## src/rtl/sram_port_arbiter.sv

```systemverilog
// ============================================================================
// Module      : sram_port_arbiter
// Description : Two-requester round-robin arbiter in front of a single-port
//               SRAM macro, with a power-on clear sweep of the whole array.
// Revision    : 1.0 - initial release
// ============================================================================
`default_nettype none

module sram_port_arbiter #(
    parameter int ADDR_W = 9,
    parameter int DATA_W = 32,
    parameter int MASK_W = DATA_W / 8
) (
    input  logic              clock,
    input  logic              reset,

    input  logic              a_req,
    input  logic              a_we,
    input  logic [ADDR_W-1:0] a_addr,
    input  logic [MASK_W-1:0] a_wmask,
    input  logic [DATA_W-1:0] a_wdata,
    output logic              a_gnt,
    output logic              a_rvalid,
    output logic [DATA_W-1:0] a_rdata,

    input  logic              b_req,
    input  logic              b_we,
    input  logic [ADDR_W-1:0] b_addr,
    input  logic [MASK_W-1:0] b_wmask,
    input  logic [DATA_W-1:0] b_wdata,
    output logic              b_gnt,
    output logic              b_rvalid,
    output logic [DATA_W-1:0] b_rdata,

    output logic              init_busy,

    output logic              ram_clk,
    output logic              ram_csb0,
    output logic              ram_web0,
    output logic [MASK_W-1:0] ram_wmask0,
    output logic [ADDR_W-1:0] ram_addr0,
    output logic [DATA_W-1:0] ram_din0,
    input  logic [DATA_W-1:0] ram_dout0,
    output logic              ram_csb1,
    output logic [ADDR_W-1:0] ram_addr1
);

    localparam logic [0:0]        c_INIT      = 1'b0;
    localparam logic [0:0]        c_RUN       = 1'b1;
    localparam logic [ADDR_W-1:0] c_LAST_ADDR = {ADDR_W{1'b1}};

    logic [0:0]        r_state;
    logic [ADDR_W-1:0] r_cnt;
    logic              r_last_b;     // 1: B was granted most recently, A wins the next tie
    logic              r_a_rvalid;
    logic              r_b_rvalid;

    logic              w_init;
    logic              w_run;
    logic              w_a_gnt;
    logic              w_b_gnt;

    // Reset gates the combinational outputs so the macro is idle during reset
    // even before the first edge has moved the FSM back to INIT.
    assign w_init  = reset || (r_state == c_INIT);
    assign w_run   = !reset && (r_state == c_RUN);
    assign w_a_gnt = w_run && a_req && (!b_req || r_last_b);
    assign w_b_gnt = w_run && b_req && (!a_req || !r_last_b);

    always_ff @(posedge clock) begin
        if (reset) begin
            r_state    <= c_INIT;
            r_cnt      <= '0;
            r_last_b   <= 1'b1;
            r_a_rvalid <= 1'b0;
            r_b_rvalid <= 1'b0;
        end else begin
            r_a_rvalid <= w_a_gnt && !a_we;
            r_b_rvalid <= w_b_gnt && !b_we;
            case (r_state)
                c_INIT: begin
                    if (r_cnt == c_LAST_ADDR) begin
                        r_state <= c_RUN;
                    end else begin
                        r_cnt <= r_cnt + 1'b1;
                    end
                end
                default: begin
                    if (w_a_gnt) begin
                        r_last_b <= 1'b0;
                    end else if (w_b_gnt) begin
                        r_last_b <= 1'b1;
                    end
                end
            endcase
        end
    end

    always_comb begin
        ram_csb0   = 1'b1;
        ram_web0   = 1'b1;
        ram_wmask0 = '0;
        ram_addr0  = '0;
        ram_din0   = '0;
        if (!reset && (r_state == c_INIT)) begin
            ram_csb0   = 1'b0;
            ram_web0   = 1'b0;
            ram_wmask0 = {MASK_W{1'b1}};
            ram_addr0  = r_cnt;
        end else if (w_a_gnt) begin
            ram_csb0   = 1'b0;
            ram_web0   = !a_we;
            ram_wmask0 = a_wmask;
            ram_addr0  = a_addr;
            ram_din0   = a_wdata;
        end else if (w_b_gnt) begin
            ram_csb0   = 1'b0;
            ram_web0   = !b_we;
            ram_wmask0 = b_wmask;
            ram_addr0  = b_addr;
            ram_din0   = b_wdata;
        end
    end

    assign a_gnt     = w_a_gnt;
    assign b_gnt     = w_b_gnt;
    assign a_rvalid  = r_a_rvalid;
    assign b_rvalid  = r_b_rvalid;
    assign a_rdata   = ram_dout0;
    assign b_rdata   = ram_dout0;
    assign init_busy = w_init;

    assign ram_clk   = clock;
    assign ram_csb1  = 1'b1;
    assign ram_addr1 = {ADDR_W{1'b1}};

endmodule

`default_nettype wire

```

## config.mk

```make
export PLATFORM = ihp-sg13g2
export DESIGN_NAME = sram_port_arbiter
export DESIGN_NICKNAME = d
export VERILOG_FILES = /design/src/rtl/sram_port_arbiter.sv
export SDC_FILE = /design/constraint.sdc
export NUM_CORES = 1
export LEC_CHECK = 0
export BUFFER_PORTS_ARGS = -buffer_cell sg13g2_buf_2
export CAP_MARGIN = 40
export CORE_MARGIN = 22
export CORE_UTILIZATION = 35
export DETAILED_ROUTE_END_ITERATION = 8
export GPL_TIMING_DRIVEN = 0
export PLACE_DENSITY = 0.84
export SLEW_MARGIN = 20
export SYNTH_ARGS = -nofsm -noshare
export SYNTH_HDL_FRONTEND = slang
export SYNTH_SLANG_ARGS = --single-unit
export TNS_END_PERCENT = 5
```

## constraint.sdc

```tcl
create_clock -name clock -period 1.3 [get_ports clock]
set_input_delay 0.13 -clock clock [delete_from_list [all_inputs] [get_ports clock]]
set_output_delay 0.13 -clock clock [all_outputs]
set_load 0.05 [all_outputs]
```

# Yosys cells after proc, flatten, opt, wreduce, memory -nomap -nowiden
# Index checks and enable logic that the tools add are counted.
[op_classes]
addsub = 1
n_eq_ne = 1
muxes = 19
bitwise_logic = 2
n_reduce_logical = 20
[ops]
columns = ["operator", "n"]
rows = [
  ["$mux 32", 3],
  ["$mux 9", 3],
  ["$mux 4", 3],
  ["$mux 1", 10],
  ["$add 9x1->9 const B", 1],
  ["$eq 9x9->1 const B", 1],
  ["$logic_and 1x1->1", 8],
  ["$logic_not 1->1", 6],
  ["$reduce_and 2->1", 2],
  ["$logic_or 1x1->1", 3],
  ["$not 1->1", 2],
  ["$reduce_bool 2->1", 1],
]
[word_totals]
regBits = 13
inputBits = 128
output_inout_bits = 127
elab_cells = 48

# Depth between registers and ports, before layout
# Gate-level depths: netlist of run 1.
[logic_depth]
depth_word = 7
mapped_depth = 7
mapped_depth_nobuf = 5

==> metrics, run 1 <==
Worst Hold Launch reset; die area 0.0186 sq mm; DRT Wirelength 16.1 mm; largest net degree at the start of global routing 9; GRT Max-Usage Layer Metal2; power density cells 223 mW/mm^2; post-synth top area share 21.4%; leak pwr 210 nW; Reg2Reg Setup Slack 0.26 ns; Crit path max-delay family buffers and inverters; Final setup viols 45; Most used DFF post-synth dfrbpq_1; worst r2r path cells 6; slowest cell delay on critical path 0.20 ns; vias per cell 4.94; most frequent cells after synthesis buf_1, and2_1, a21o_1; CP max FO 8; largest family of logic cells by synthesized area buffers and inverters; synth top area cells dfrbpq_1, buf_1, a21o_1; DR WL/cell 30.8 microns; Die Ht 136 microns; Diodes inserted 0; RR Endpoint r_cnt[6]; xor/xnor cell area share of the yosys netlist 0%; Tapcell Cnt 0; CTS tree built; post-synthesis compound-gate area fraction 22.5%; min Tclk post-route 1.42 ns; Area Overhead vs Synth 116%; status finished with violations; flops & latches, synth 13; CP Capture Type output pin; Metal2 usage 30.8%; worst hold path type primary input to register; final period utilization 110%; CP startpoint kind register; DR iter-0 viols 175; Mean Syn Cell Area 11.4 sq um; area leader, netlist dfrbpq_1; initial core utilization 35.8%; I/O pin cnt 255; violated checks setup timing; simple-gate share of the synthesized area 27.4%; Synth warnings 1; grt Metal3 use 14.9%; initial antenna violation count 0; crit path buf inv count 6; Final Hold Viols 0; Final Non-Filler Cells 524; worst setup path end ram_din0[10]; Clock Latency Late Sink 0.25 ns; most frequent cell after synthesis buf_1; worst r2r src r_state; Slew Limit Headroom 92.1%; Port-buffer cells 211; synth unique cells 28; clk slew on worst S/H paths 0.05 ns; die width 136 microns; Rows 24; Routed Antenna Nets 0; Slowest-stage cell, CP dfrbpq_2; RSZ-0062 raised after global routing true; first-pass GRT wire length 21.1 mm; setup TNS -3.65 ns; portion of netlist area occupied by mux cells 0.610%; residual DRC count 0; measured slew at the worst slew-check pin 0.199 ns; nets@finish 653; Critical Path AT 1.29 ns; GR Metal4 Demand/Resource 0.341%; crit-path cells nand2b_1 > nand4_1 > buf_2 > inv_4 > buf_16 > buf_8 > buf_16 > and2_1 > a21o_1 > buf_8; MaxCap Viol Count 0; number of global-route vias before repair 2,439; DP Cell Count 506; WS Path Type register to output pin; max-fanout violation count 0; share of cells above drive strength 1 48.9%; DR vias 2,591; VDD IR max 6930 uV; WP data required 1.17 ns; clock skew 0.00181 ns; CP Launch Point r_last_b; total track usage 11.0%; register area share after synthesis 21.4%; final slew viol count 0; core area 0.00832 sq mm; dpl hpwl 12.7 mm; grt ovf 0; Initial DRT Pass Iterations 4; synthesized area 0.00298 sq mm; Worst Slack Setup Final -0.124 ns; total stage count of the critical path 10; Mapped Cells 260; fin util 77.3%; Achievable Freq 0.702 GHz; GP Congestion 0.602
## registers in the layout, indices dropped and copies added (netlist names)
| name | flops |
|---|---|
| b_rvalid | 1 |
| a_rvalid | 1 |
| r_last_b | 1 |
| r_state | 1 |
| r_cnt | 9 |
## worst register-to-register path: cells and delay by family (launching register included)
kind	cells	stage delay [ns]
AND/OR/NAND/NOR	3	0.41
flip-flops	1	0.19
buffers and inverters	2	0.17
AO/OA/AOI/OAI	1	0.13
## through the flow
step	hold slack [ns]	area (sq um)	worst slack (ns)	power, mW
floorplan	0.183	3140	0.216	0.916
detailed placement	0.253	5140	-0.475	1.13
global placement	0.252	5050	0.114	1.12
CTS	0.00124	6300	-0.0920	1.42
finish	0.00567	6430	-0.124	1.44
global route	0.0000854	6430	-0.218	1.49
## where the power goes
part           switching [mW]  internal [mW]
Combinational           0.327          0.199
Sequential            0.00482          0.542
Clock                   0.166          0.196
Total                   0.498          0.937
## worst min-delay path by stage
stage / endpoint / cells after the start
detailed placement: b_rvalid / 2
floorplan: b_rvalid / 1
CTS: r_state / 2
global placement: b_rvalid / 2
finish: r_state / 2
global route: r_cnt[6] / 2
## cell type report
cell class | instances | area [sq um]
flip-flops and latches | 13 | 639
repair buffers | 234 | 3060
clock buffers | 7 | 96.2
tie cells | 23 | 167
clock inverters | 1 | 5.44
multi-input cells | 152 | 1540
inverters | 7 | 72.6
plain buffers | 87 | 855
fillers | 347 | 1890
## kinds of logic (layout without fill, tap and decap cells)
logic type	count (synthesis)	in the layout
other	1	23
AOI/OAI and AO/OA	58	58
DFF	13	13
and+or+nand+nor	93	93
buffers and inverters	94	336
muxes	1	1
## routing by layer
metal	share of wire (%)	routed length, microns
Metal5	0	0
Metal4	2.5	398
Metal3	41	6590
Metal2	57	9150
## cell usage in the layout (no fill, tap or decap), types with 7 or more instances in the layout
cell,count
buf_16,9
a21o_1,32
nand3_1,7
nor2_1,9
nand2_1,14
buf_8,53
buf_4,12
buf_1,82
a22oi_1,13
tiehi,23
and2_1,33
dfrbpq_1,12
buf_2,169
nand2_2,8
nand2b_1,7
## what timing repair did
item,4_1_cts,5_1_grt
pin swaps,32,25
endpoints found under the hold margin,2,1
resized for setup,134,14
hold buffers,2,1
setup buffers,6,2
gates cloned,0,0
endpoints found under the setup margin,47,46
Note: power is estimated with default switching activity, not from simulation.
==> inputs of run 2 (changes only) <==
--- a/config.mk
+++ b/config.mk
@@ -7,7 +7,7 @@
 export LEC_CHECK = 0
 export BUFFER_PORTS_ARGS = -buffer_cell sg13g2_buf_2
 export CAP_MARGIN = 40
-export CORE_MARGIN = 22
+export CORE_ASPECT_RATIO = 1.1
 export CORE_UTILIZATION = 35
 export DETAILED_ROUTE_END_ITERATION = 8
 export GPL_TIMING_DRIVEN = 0
==> run 2 against run 1 <==
Routed wire length down 7.5%. The flow still finishes with violations (setup timing). Largest cell class unchanged. Highest routed layer unchanged. Sequential cell count did not move. Sequential power is essentially flat. Critical path type unchanged. Largest power group unchanged.
==> metrics, run 2 (synthesis results as in run 1) <==
status finished with violations; Worst Hold Launch reset; DP Cell Count 506 (unchanged); leak pwr 203 nW (-3.3%); DRT Wirelength 14.9 mm (-7.5%); total stage count of the critical path 10 (unchanged); I/O pin cnt 255 (unchanged); Final Non-Filler Cells 526 (+0.38%); commonest cells after routing, fill and taps aside buf_2, buf_1, buf_8, and2_1, a21o_1; RSZ-0062 raised after global routing true; Clock Latency Late Sink 0.25 ns (about the same); RR Endpoint r_cnt[5]; worst hold path type primary input to register; CP Launch Point r_last_b; DR WL/cell 28.4 microns (-7.8%); DR WL Metal4 401 microns (+0.75%); CP Capture Type output pin; DR iter-0 viols 186 (+6.3%); violated checks setup timing; GP Congestion 0.676 (+12%); share of cells above drive strength 1 48.1% (-0.76 points); clock skew 0.00198 ns (+0.000172 ns); Slew Limit Headroom 91.6% (-0.45 points); worst r2r src r_state; grt ovf 0 (unchanged); Achievable Freq 0.693 GHz (-1.3%); Routed Antenna Nets 0 (unchanged); final period utilization 111% (+1.5 points); Biggest register r_cnt; most common cell after layout, fill and taps aside buf_2; Diodes inserted 0 (unchanged); WL Metal3 5.99 mm (-9.1%); die width 123 microns (-9.8%); Reg2Reg Setup Slack 0.23 ns (-0.03 ns); Worst Slack Setup Final -0.143 ns (-0.0194 ns); crit-path cells nand2b_1 > nand4_1 > buf_4 > inv_8 > buf_16 > buf_16 > buf_16 > and2_1 > a21o_1 > buf_8; DR vias 2,559 (-1.2%); Final setup viols 44 (-2.2%); crit path buf inv count 6 (unchanged); Crit path max-delay family buffers and inverters; MaxCap Viol Count 0 (unchanged); pre-CTS WS -0.427 ns (+0.0485 ns); measured slew at the worst slew-check pin 0.210 ns (+0.0114 ns); max-fanout violation count 0 (unchanged); worst setup path end ram_din0[12]; final slew viol count 0 (unchanged); number of global-route vias before repair 2,423 (-0.66%); Tapcell Cnt 0 (unchanged); initial antenna violation count 0 (unchanged); total track usage 11.8% (+0.86 points); min Tclk post-route 1.44 ns (+0.0194 ns); WP data required 1.17 ns (about the same); Initial DRT Pass Iterations 4 (unchanged); initial core utilization 36.0% (+0.27 points); core area 0.00826 sq mm (-0.74%); die area 0.0162 sq mm (-13%); WS Path Type register to output pin; Final Hold Viols 0 (unchanged); clk slew on worst S/H paths 0.05 ns (about the same); largest net degree at the start of global routing 9 (unchanged); CTS tree built; max layer used Metal4; CP dominant cell by count buf_16; power density cells 224 mW/mm^2 (+0.27%); worst r2r path cells 6 (unchanged); Critical Path AT 1.31 ns (+0.02 ns); vias per cell 4.87 (-1.6%); first-pass GRT wire length 20.9 mm (-1.2%); CP max FO 8 (unchanged); Rows 25 (+4.2%); nets@finish 655 (+0.31%); Port-buffer cells 211 (unchanged); VDD IR max 3360 uV (-51%); Metal2 WL 8.54 mm (-6.7%); CP startpoint kind register; slowest cell delay on critical path 0.20 ns (about the same); Die Ht 132 microns (-3.3%); residual DRC count 0 (unchanged); max reg flops 9 (unchanged); Slowest-stage cell, CP dfrbpq_2; Area Overhead vs Synth 114%; dpl hpwl 11.8 mm (-7.1%)
-- run 2: layer usage --
metal,track usage (%),up-vias
Metal4,0.0877,0
Metal5,0,-
Metal2,32.6,1184
Metal1,-,1309
Metal3,16.8,66
-- run 2: how the worst min path moves through the flow --
stage | endpoint | slack [ns] | cells after the start
2_1_floorplan | b_rvalid | 0.18 | 1
3_3_place_gp | b_rvalid | 0.25 | 2
3_5_place_dp | b_rvalid | 0.25 | 2
4_1_cts | r_cnt[3] | 0.0008 | 2
5_1_grt | r_cnt[4] | 0.04 | 4
6_report | r_cnt[4] | 0.05 | 4
-- run 2: area by class of cell --
class / instances / area, sq um
plain buffers: 87 / 855
clock buffers: 7 / 96.2
clock inverters: 1 / 5.44
fillers: 366 / 1880
inverters: 7 / 79.8
multi-input cells: 152 / 1520
flip-flops and latches: 13 / 640
tie cells: 23 / 167
repair buffers: 236 / 3020
-- run 2: repair_timing --
item,4_1_cts,5_1_grt
hold buffers,3,2
gates cloned,0,0
endpoints found under the hold margin,4,2
setup endpoints to repair,47,46
pin swaps,38,6
setup buffers,8,0
gates resized for setup,125,11
-- run 2: worst register-to-register path, stage delays in order (launching register included) --
cell and delay, ns:
dfrbpq_2 0.20, buf_4 0.08, buf_2 0.11, nand2b_1 0.16
nor3_1 0.14, mux2_1 0.19, and2_1 0.08
-- run 2: power breakdown --
part	switching (mW)	total, mW	internal, mW
logic	0.324	0.520	0.196
registers	0.00460	0.547	0.542
clock network	0.165	0.361	0.196
total	0.494	1.43	0.934
-- run 2: through the flow --
stage	hold WS (ns)	util, %	area, sq um	setup TNS [ns]	total power, mW
after floorplan	0.183	-	3140	0	0.916
after global placement	0.253	61.2	5050	0	1.12
after detailed placement	0.254	62.3	5140	-15.25	1.13
after CTS	0.000781	75.9	6270	-2.60	1.42
after global routing	0.0449	77.3	6380	-7.38	1.47
final	0.0525	77.3	6380	-3.91	1.43
==> inputs of run 3 (changes only) <==
--- a/config.mk
+++ b/config.mk
@@ -7,7 +7,6 @@
 export LEC_CHECK = 0
 export BUFFER_PORTS_ARGS = -buffer_cell sg13g2_buf_2
 export CAP_MARGIN = 40
-export CORE_ASPECT_RATIO = 1.1
 export CORE_UTILIZATION = 35
 export DETAILED_ROUTE_END_ITERATION = 8
 export GPL_TIMING_DRIVEN = 0
==> run 3 against run 2 <==
Global-route usage is 0.13 points lower. Power rose by 1.3%. Setup slack gained 0.026 ns. The run still ends with setup timing unresolved. Highest routed layer unchanged.
==> metrics, run 3 (synthesis results as in run 1) <==
initial antenna violation count 0 (unchanged); DR vias 2,594 (+1.4%); most common cell after layout, fill and taps aside buf_2; Int Pwr 942 uW (+0.85%); CP dominant cell by count buf_16; status finished with violations; Final setup viols 43 (-2.3%); die area 0.0162 sq mm (about the same); Clk pwr share 25.6% (+0.3 points); clk slew on worst S/H paths 0.05 ns (about the same); worst hold path type primary input to register; WP data required 1.17 ns (about the same); Area Overhead vs Synth 117%; Slew Limit Headroom 92.0% (+0.36 points); sequential share of power 37.8% (-0.5 points); Critical Path AT 1.29 ns (-0.02 ns); Worst Slack Setup Final -0.117 ns (+0.0261 ns); Rows 24 (-4.0%); I/O pin cnt 255 (unchanged); GP Congestion 0.556 (-18%); CP max FO 8 (unchanged); Clock Latency Late Sink 0.25 ns (about the same); number of global-route vias before repair 2,584 (+6.6%); worst r2r path cells 6 (unchanged); VDD IR max 3590 uV (+6.9%); Final Hold Viols 0 (unchanged); CP startpoint kind register; hold path depth 2 (-2); Diodes inserted 0 (unchanged); CTS tree built; Die Ht 127 microns (-3.4%); final period utilization 109% (-2.0 points); Fill cells 343 (-6.3%); final slew viol count 0 (unchanged); crit-path cells nand2b_1 > nand4_1 > buf_2 > inv_4 > buf_16 > buf_16 > buf_16 > and2_1 > a21o_1 > buf_8; WS Path Type register to output pin; Reg2Reg Setup Slack 0.25 ns (+0.02 ns); Tapcell Cnt 0 (unchanged); grt ovf 0 (unchanged); Worst Hold Launch reset; slowest cell delay on critical path 0.20 ns (about the same); crit path buf inv count 6 (unchanged); nets@finish 653 (-0.31%); Achievable Freq 0.706 GHz (+1.8%); dpl hpwl 11.5 mm (-2.7%); power density cells 224 mW/mm^2 (+0.28%); DRT Wirelength 15.1 mm (+0.92%); fin util 77.5% (+0.21 points); Slowest-stage cell, CP dfrbpq_2; die width 127 microns (+3.5%); MaxCap Viol Count 0 (unchanged); DR WL/cell 28.8 microns (+1.3%); end point of the worst hold path r_cnt[3]; Sw Pwr 504 uW (+2.2%); Crit path max-delay family buffers and inverters; worst r2r src r_state; RR Endpoint r_cnt[5]; Routed Antenna Nets 0 (unchanged); largest net degree at the start of global routing 9 (unchanged); clock skew 0.00152 ns (-0.000458 ns); residual DRC count 0 (unchanged); total track usage 11.7% (-0.13 points); leak pwr 210 nW (+3.6%); initial core utilization 35.8% (-0.27 points); core area 0.00832 sq mm (+0.75%); Biggest register r_cnt; vias per cell 4.95 (+1.8%); commonest cells after routing, fill and taps aside buf_2, buf_1, buf_8, and2_1, a21o_1; Hold WS 0.00987 ns (-0.0426 ns); Sw Ratio 34.9% (+0.29 points); CP Capture Type output pin; min Tclk post-route 1.42 ns (-0.0261 ns); Port-buffer cells 211 (unchanged); DR iter-0 viols 151 (-19%); Initial DRT Pass Iterations 4 (unchanged); max-fanout violation count 0 (unchanged); max reg flops 9 (unchanged); Gate power share 36.6% (+0.2 points); RSZ-0062 raised after global routing true; share of cells above drive strength 1 49.4% (+1.3 points); violated checks setup timing; first-pass GRT wire length 20.5 mm (-1.9%); measured slew at the worst slew-check pin 0.201 ns (-0.00907 ns)
## run 3: routing by layer
layer / wire (microns) / track usage [%] / share of wire [%] / up-vias
Metal4: 909 / 1.40 / 6.0 / 0
Metal2: 8140 / 31.4 / 54 / 1186
Metal1: - / - / - / 1305
Metal3: 6020 / 16.1 / 40 / 103
Metal5: 0 / 0 / 0 / -
## run 3: area by class of cell
| cell class | count | area (sq um) | share of cell area (%) |
|---|---|---|---|
| Inverter | 7 | 72.6 | 1.13 |
| Clock inverter | 1 | 5.44 | 0.0845 |
| Clock buffer | 7 | 96.2 | 1.49 |
| Multi-Input combinational cell | 152 | 1540 | 23.9 |
| Tie cell | 23 | 167 | 2.59 |
| Timing Repair Buffer | 234 | 3090 | 47.9 |
| Sequential cell | 13 | 640 | 9.94 |
| Buffer | 87 | 833 | 12.9 |
## run 3: worst register-to-register path: stages, from the launching register on
cell and delay [ns]:
dfrbpq_2 0.20, buf_4 0.08, buf_2 0.11, nand2b_1 0.17
nor3_1 0.13, mux2_1 0.19, and2_1 0.07
## run 3: worst max-delay path by stage
stage                   from           end  slack (ns)  cells past startpoint
floorplan           r_last_b  ram_din0[23]        0.22                      5
finish              r_last_b  ram_din0[27]       -0.12                     10
detailed placement     reset  ram_din0[26]       -0.50                     11
CTS                 r_last_b  ram_din0[26]       -0.10                      8
global route        r_last_b  ram_din0[27]       -0.22                     10
global placement    r_last_b  ram_din0[26]         0.1                      7
## run 3: power groups by stage
stage / Combinational, mW / Sequential, mW / Clock [mW]
floorplan: 0.299 / 0.553 / 0.0648
global placement: 0.479 / 0.554 / 0.0837
detailed placement: 0.487 / 0.554 / 0.0837
CTS: 0.504 / 0.547 / 0.371
global route: 0.554 / 0.547 / 0.395
finish: 0.529 / 0.547 / 0.370
## run 3: metrics by stage
step / instance area [sq um] / power (mW) / worst slack (ns) / std cells / setup TNS [ns]
after global placement: 5050 / 1.12 / 0.0965 / 493 / 0
final: 6440 / 1.45 / -0.117 / 524 / -3.09
after detailed placement: 5140 / 1.12 / -0.496 / 506 / -16.01
after CTS: 6240 / 1.42 / -0.104 / 522 / -2.68
after global routing: 6440 / 1.50 / -0.223 / 524 / -7.91
after floorplan: 3140 / 0.916 / 0.216 / 282 / 0
## run 3: what timing repair did
| item | CTS | global route |
|---|---|---|
| hold endpoints to repair | 3 | 2 |
| hold buffers | 3 | 2 |
| resized for setup | 127 | 22 |
| setup endpoints to repair | 46 | 46 |
| setup buffers | 6 | 0 |
| pin swaps | 22 | 34 |
